--- src/rtl/asconp_iter.sv ---
// Iterative Ascon-p permutation engine: one registered 320-bit state, UROL rounds
// per clock through a combinational round chain, valid/ready on both sides.
module asconp_iter #(
  parameter int unsigned UROL = 1
) (
  input  logic        clk,
  input  logic        rst_n,
  input  logic        in_valid_i,
  output logic        in_ready_o,
  input  logic [3:0]  rounds_i,
  input  logic [63:0] x0_i,
  input  logic [63:0] x1_i,
  input  logic [63:0] x2_i,
  input  logic [63:0] x3_i,
  input  logic [63:0] x4_i,
  output logic        out_valid_o,
  input  logic        out_ready_i,
  output logic [63:0] x0_o,
  output logic [63:0] x1_o,
  output logic [63:0] x2_o,
  output logic [63:0] x3_o,
  output logic [63:0] x4_o,
  output logic        busy_o
);

  typedef enum logic [1:0] {IDLE, BUSY, DONE} state_t;

  state_t             state_q, state_d;
  logic [4:0][63:0]   st_q;
  logic [4:0][63:0]   xo_q;
  logic [3:0]         r_q;
  logic [3:0]         reff;
  logic [3:0]         rem;
  logic [3:0]         n_rnd;
  logic               last;
  logic [4:0][63:0]   chain_out;
  logic [4:0][63:0]   stage [UROL+1];

  function automatic logic [4:0][63:0] asc_round(input logic [4:0][63:0] s,
                                                 input logic [3:0]       k);
    logic [63:0] x0, x1, x2, x3, x4;
    logic [63:0] t0, t1, t2, t3, t4;
    logic [4:0][63:0] r;
    x0 = s[0];
    x1 = s[1];
    x2 = s[2] ^ {56'd0, 4'hF - k, k};
    x3 = s[3];
    x4 = s[4];
    x0 = x0 ^ x4;
    x4 = x4 ^ x3;
    x2 = x2 ^ x1;
    t0 = ~x0 & x1;
    t1 = ~x1 & x2;
    t2 = ~x2 & x3;
    t3 = ~x3 & x4;
    t4 = ~x4 & x0;
    x0 = x0 ^ t1;
    x1 = x1 ^ t2;
    x2 = x2 ^ t3;
    x3 = x3 ^ t4;
    x4 = x4 ^ t0;
    x1 = x1 ^ x0;
    x0 = x0 ^ x4;
    x3 = x3 ^ x2;
    x2 = ~x2;
    r[0] = x0 ^ {x0[18:0], x0[63:19]} ^ {x0[27:0], x0[63:28]};
    r[1] = x1 ^ {x1[60:0], x1[63:61]} ^ {x1[38:0], x1[63:39]};
    r[2] = x2 ^ {x2[0],    x2[63:1]}  ^ {x2[5:0],  x2[63:6]};
    r[3] = x3 ^ {x3[9:0],  x3[63:10]} ^ {x3[16:0], x3[63:17]};
    r[4] = x4 ^ {x4[6:0],  x4[63:7]}  ^ {x4[40:0], x4[63:41]};
    return r;
  endfunction

  assign reff  = (rounds_i > 4'd12) ? 4'd12 : rounds_i;
  assign rem   = 4'd12 - r_q;
  assign n_rnd = (rem < 4'(UROL)) ? rem : 4'(UROL);
  assign last  = ((r_q + n_rnd) == 4'd12);

  // Stages past n_rnd still evaluate but are bypassed by the output mux.
  always_comb begin
    stage[0]  = st_q;
    for (int unsigned i = 0; i < UROL; i++) begin
      stage[i+1] = asc_round(stage[i], r_q + 4'(i));
    end
    chain_out = st_q;
    for (int unsigned i = 0; i <= UROL; i++) begin
      if (4'(i) == n_rnd) chain_out = stage[i];
    end
  end

  // A zero-round request still takes one pass through BUSY (chain fully
  // bypassed), giving it the same one-cycle latency as a single chunk.
  always_comb begin
    state_d = state_q;
    case (state_q)
      IDLE:    if (in_valid_i) state_d = BUSY;
      BUSY:    if (last) state_d = DONE;
      DONE:    if (out_ready_i) state_d = IDLE;
      default: state_d = IDLE;
    endcase
  end

  always_ff @(posedge clk or negedge rst_n) begin
    if (!rst_n) begin
      state_q <= IDLE;
      st_q    <= '0;
      xo_q    <= '0;
      r_q     <= '0;
    end else begin
      state_q <= state_d;
      case (state_q)
        IDLE: begin
          if (in_valid_i) begin
            st_q <= {x4_i, x3_i, x2_i, x1_i, x0_i};
            r_q  <= 4'd12 - reff;
          end
        end
        BUSY: begin
          st_q <= chain_out;
          r_q  <= r_q + n_rnd;
          if (last) xo_q <= chain_out;
        end
        default: ;
      endcase
    end
  end

  assign in_ready_o  = (state_q == IDLE);
  assign busy_o      = (state_q == BUSY);
  assign out_valid_o = (state_q == DONE);
  assign x0_o        = xo_q[0];
  assign x1_o        = xo_q[1];
  assign x2_o        = xo_q[2];
  assign x3_o        = xo_q[3];
  assign x4_o        = xo_q[4];

endmodule
--- config.mk ---
export PLATFORM = ihp-sg13g2
export DESIGN_NAME = asconp_iter
export DESIGN_NICKNAME = d
export VERILOG_FILES = /design/src/rtl/asconp_iter.sv
export SDC_FILE = /design/constraint.sdc
export NUM_CORES = 2
export LEC_CHECK = 0
export BUFFER_PORTS_ARGS = -buffer_cell sg13g2_buf_2
export CAP_MARGIN = 20
export CORE_UTILIZATION = 35
export DETAILED_ROUTE_END_ITERATION = 6
export GPL_ROUTABILITY_DRIVEN = 0
export SLEW_MARGIN = 0
export SYNTH_ARGS = -nofsm -noshare
export SYNTH_HDL_FRONTEND = slang
export SYNTH_SLANG_ARGS = --single-unit
--- constraint.sdc ---
create_clock -name clk -period 2.1 [get_ports clk]
set_clock_uncertainty 0.2 [all_clocks]
set_input_delay 0.42 -clock clk [delete_from_list [all_inputs] [get_ports clk]]
set_output_delay 0.42 -clock clk [all_outputs]
set_load 0.01 [all_outputs]
==> results.yml <==
global_routing:
  grt_usage_pct: 14.8
  grt_max_degree: 17
  grt_pass1_wl_um: 425000
  antenna_found_initial: 1
  overflow: 0
  grt_pass1_vias: 45550
yosys:
  synth_nets: 5964
  synth-compound-area-share_pct: 17.8
  synth.most_common_cell: "xnor2_1"
  synth_area_mm2: 0.0820
  postSynthCellCount: 5636
  ys_warn_count: 1
  syn_area_per_cell_um2: 14.5
  synth_comb_area_leader: "XOR/XNOR gates"
  synth_cell_types: 30
  synth_seq_cells: 646
  synth.area.mux_share_pct: 0.863
  synth_xor_xnor_area_share_pct: 20.6
  synth_commonest_cells: "898 x xnor2_1, 800 x o21ai_1, 709 x nand2_1"
  seq_area_frac_synth_pct: 38.6
  ys.flop_type: "dfrbpq_1"
  synth_top_cell_by_area: "dfrbpq_1"
  synthSimpleGateAreaFrac_pct: 14.5
  synth_top_area_share_pct: 38.6
  synthTopCellsByArea: "dfrbpq_1 39%, xnor2_1 16%, o21ai_1 8.9%, nand2_1 6.3%, xor2_1 4.7%"
critical_path:
  reg2reg_to: "st_q[246]$_DFFE_PN0P_"
  worst_setup_path_start_kind: "flop"
  rrSetupSlack_ns: -0.06
  critPathRequiredTime_ns: 2.14
  reg2regPathDepth: 12
  endpoint: "st_q[246]$_DFFE_PN0P_"
  cp.arrival_ns: 2.20
  reg2reg_from: "r_q[0]$_DFFE_PN0P_"
  worstSetupPathType: "reg -> reg"
  endpoint_kind: "flop"
  crit_path_max_fanout: 3
  startpoint: "r_q[0]$_DFFE_PN0P_"
clock_tree:
  clk_latency_ns: 0.38
  htreeDepth: 4
  cts_tree: "done"
  cts_num_sinks: 646
  numCtsBuffers: 98
  clockRootBuffer: "buf_16"
  cts_buffer_depth: 3
  clkTransAtPathRegs_ns: 0.03
route:
  firstDrtPassIters: 5
  postRouteAntennaNets: 0
  wl_metal2_um: 124000
  route.metal3.wl_um: 162000
  routed-via-count: 47889
  drc: 0
  wl_per_cell_um: 45.4
  via_per_inst: 6.76
  first_iter_violations: 4784
  wirelength_um: 322000
  metal4_length_um: 29800
  routed.top_layer: "Metal5"
sta:
  max_slew_margin_pct: 79.5
  fin_crit_sh_pct: 103
  fin_ws_ns: -0.0613
  whs_ns: 0.0803
  slew_violations: 0
  worst_pin_slew_ns: 0.514
  max_freq_mhz: 463
  rsz0062_at_grt: "true"
  hold_violations: 0
  drv_fanout: 1
  setup_viol: 5
  layout_min_cycle_time_ns: 2.16
layout:
  syn2layout_area_growth_pct: 21.2
  layout.nets: 7401
  finish.utilization_pct: 42.8
  drive_gt1_share_pct: 16.6
  nFillCells: 14294
  n_antenna_cell: 0
floorplan:
  io_pins: 651
  taps: 0
  fp.dieH_um: 519
  fp-row-count: 127
  coreArea_mm2: 0.232
  dieWidth_um: 519
  initial_utilization_pct: 35.3
  dieArea_mm2: 0.269
place:
  hpwl_um: 277000
  pre_cts_slack_ns: -0.306
  port_buffers: 650
outcome:
  violations: "max-fanout violations, negative setup slack"
  status: "finished, violations left"
worst_hold_path:
  hp-class: "reg -> reg"
flow_run:
  max_cap_viol_count: 0
## placed cells by master (no fill, tap or decap), drive strengths merged
| master | synthesis | routed |
|---|---|---|
| nor2 | 344 | 344 |
| a21oi | 387 | 387 |
| dlygate4sd3 | 0 | 44 |
| a221oi | 65 | 65 |
| xor2 | 263 | 263 |
| nand2b | 62 | 62 |
| nor2b | 128 | 128 |
| buf | 638 | 2044 |
| and3 | 1 | 1 |
| nand3b | 1 | 1 |
| mux2 | 39 | 39 |
| nand2 | 709 | 709 |
| o21ai | 800 | 800 |
| inv | 133 | 134 |
| a21o | 34 | 34 |
| nor3 | 173 | 173 |
| and2 | 74 | 74 |
| or3 | 10 | 10 |
| nand4 | 1 | 1 |
| or2 | 7 | 7 |
| dfrbpq | 646 | 646 |
| xnor2 | 898 | 898 |
| a22oi | 222 | 222 |
| nand3 | 1 | 1 |
## what timing repair did
item / 4_1_cts / 5_1_grt
setup endpoints to repair: 28 / 105
gates resized for setup: 13 / 40
hold buffers: 15 / 29
setup buffers: 19 / 53
endpoints found under the hold margin: 15 / 29
pin swaps: 15 / 59
## cells by family after synthesis
logic type	count (synthesis)
multiplexers	39
XOR/XNOR	1161
flip-flops	646
AND/OR/NAND/NOR	1511
AO/OA/AOI/OAI	1508
buffers and inverters	771
## area by class of cell
class                   instances  area (um2)  share of cell area, %
multi-input cells            4219       44100                   44.4
flip-flops and latches        646       31700                   31.9
repair buffers               1975       17700                   17.8
clock buffers                 113        5130                   5.16
inverters                     133         729                  0.734
clock inverters                 1        7.26                0.00731
## per-stage QoR
stage	cells	instance area, um2	TNS [ns]
after CTS	7005	98200	-0.119
after global placement	6854	92600	-1.72
after floorplan	5636	82000	0
after detailed placement	6857	92600	-1.83
final	7087	99300	-0.157
after global routing	7087	99300	-0.545
## worst min-delay path by stage
stage	cells after the start	start	end
3_3_place_gp	2	x4_o[41]$_DFFE_PN0P_	x4_o[41]$_DFFE_PN0P_
5_1_grt	3	x3_i[12]	st_q[204]$_DFFE_PN0P_
6_report	2	x2_o[29]$_DFFE_PN0P_	x2_o[29]$_DFFE_PN0P_
4_1_cts	3	x1_i[1]	st_q[65]$_DFFE_PN0P_
3_5_place_dp	2	x2_o[11]$_DFFE_PN0P_	x2_o[11]$_DFFE_PN0P_
2_1_floorplan	2	st_q[135]$_DFFE_PN0P_	st_q[135]$_DFFE_PN0P_
## critical path: stages, from the launching register on
cell and delay (ns):
dfrbpq_2 0.18, buf_1 0.07, xnor2_1 0.22, buf_8 0.15, xnor2_1 0.12, xnor2_1 0.14, buf_2 0.13, xor2_1 0.17
xnor2_1 0.27, o21ai_1 0.12, buf_2 0.12, nor3_2 0.09, nor3_2 0.06
## metal layers
metal   vias to the layer above  global-route usage (%)
Metal5                        -                   0.725
Metal4                      330                    2.12
Metal3                     2897                    27.2
Metal2                    22713                    29.1
Metal1                    21949                       -
## sequential cells by signal (all words and copies together) (netlist names)
| signal | cells |
|---|---|
| x4_o | 64 |
| x3_o | 64 |
| r_q | 4 |
| x1_o | 64 |
| state_q | 2 |
| x2_o | 64 |
| st_q | 320 |
| x0_o | 64 |
Power is left out: the tool's default activity adds up to more than one toggle a clock period on the data nets, which glitch-free logic cannot reach.
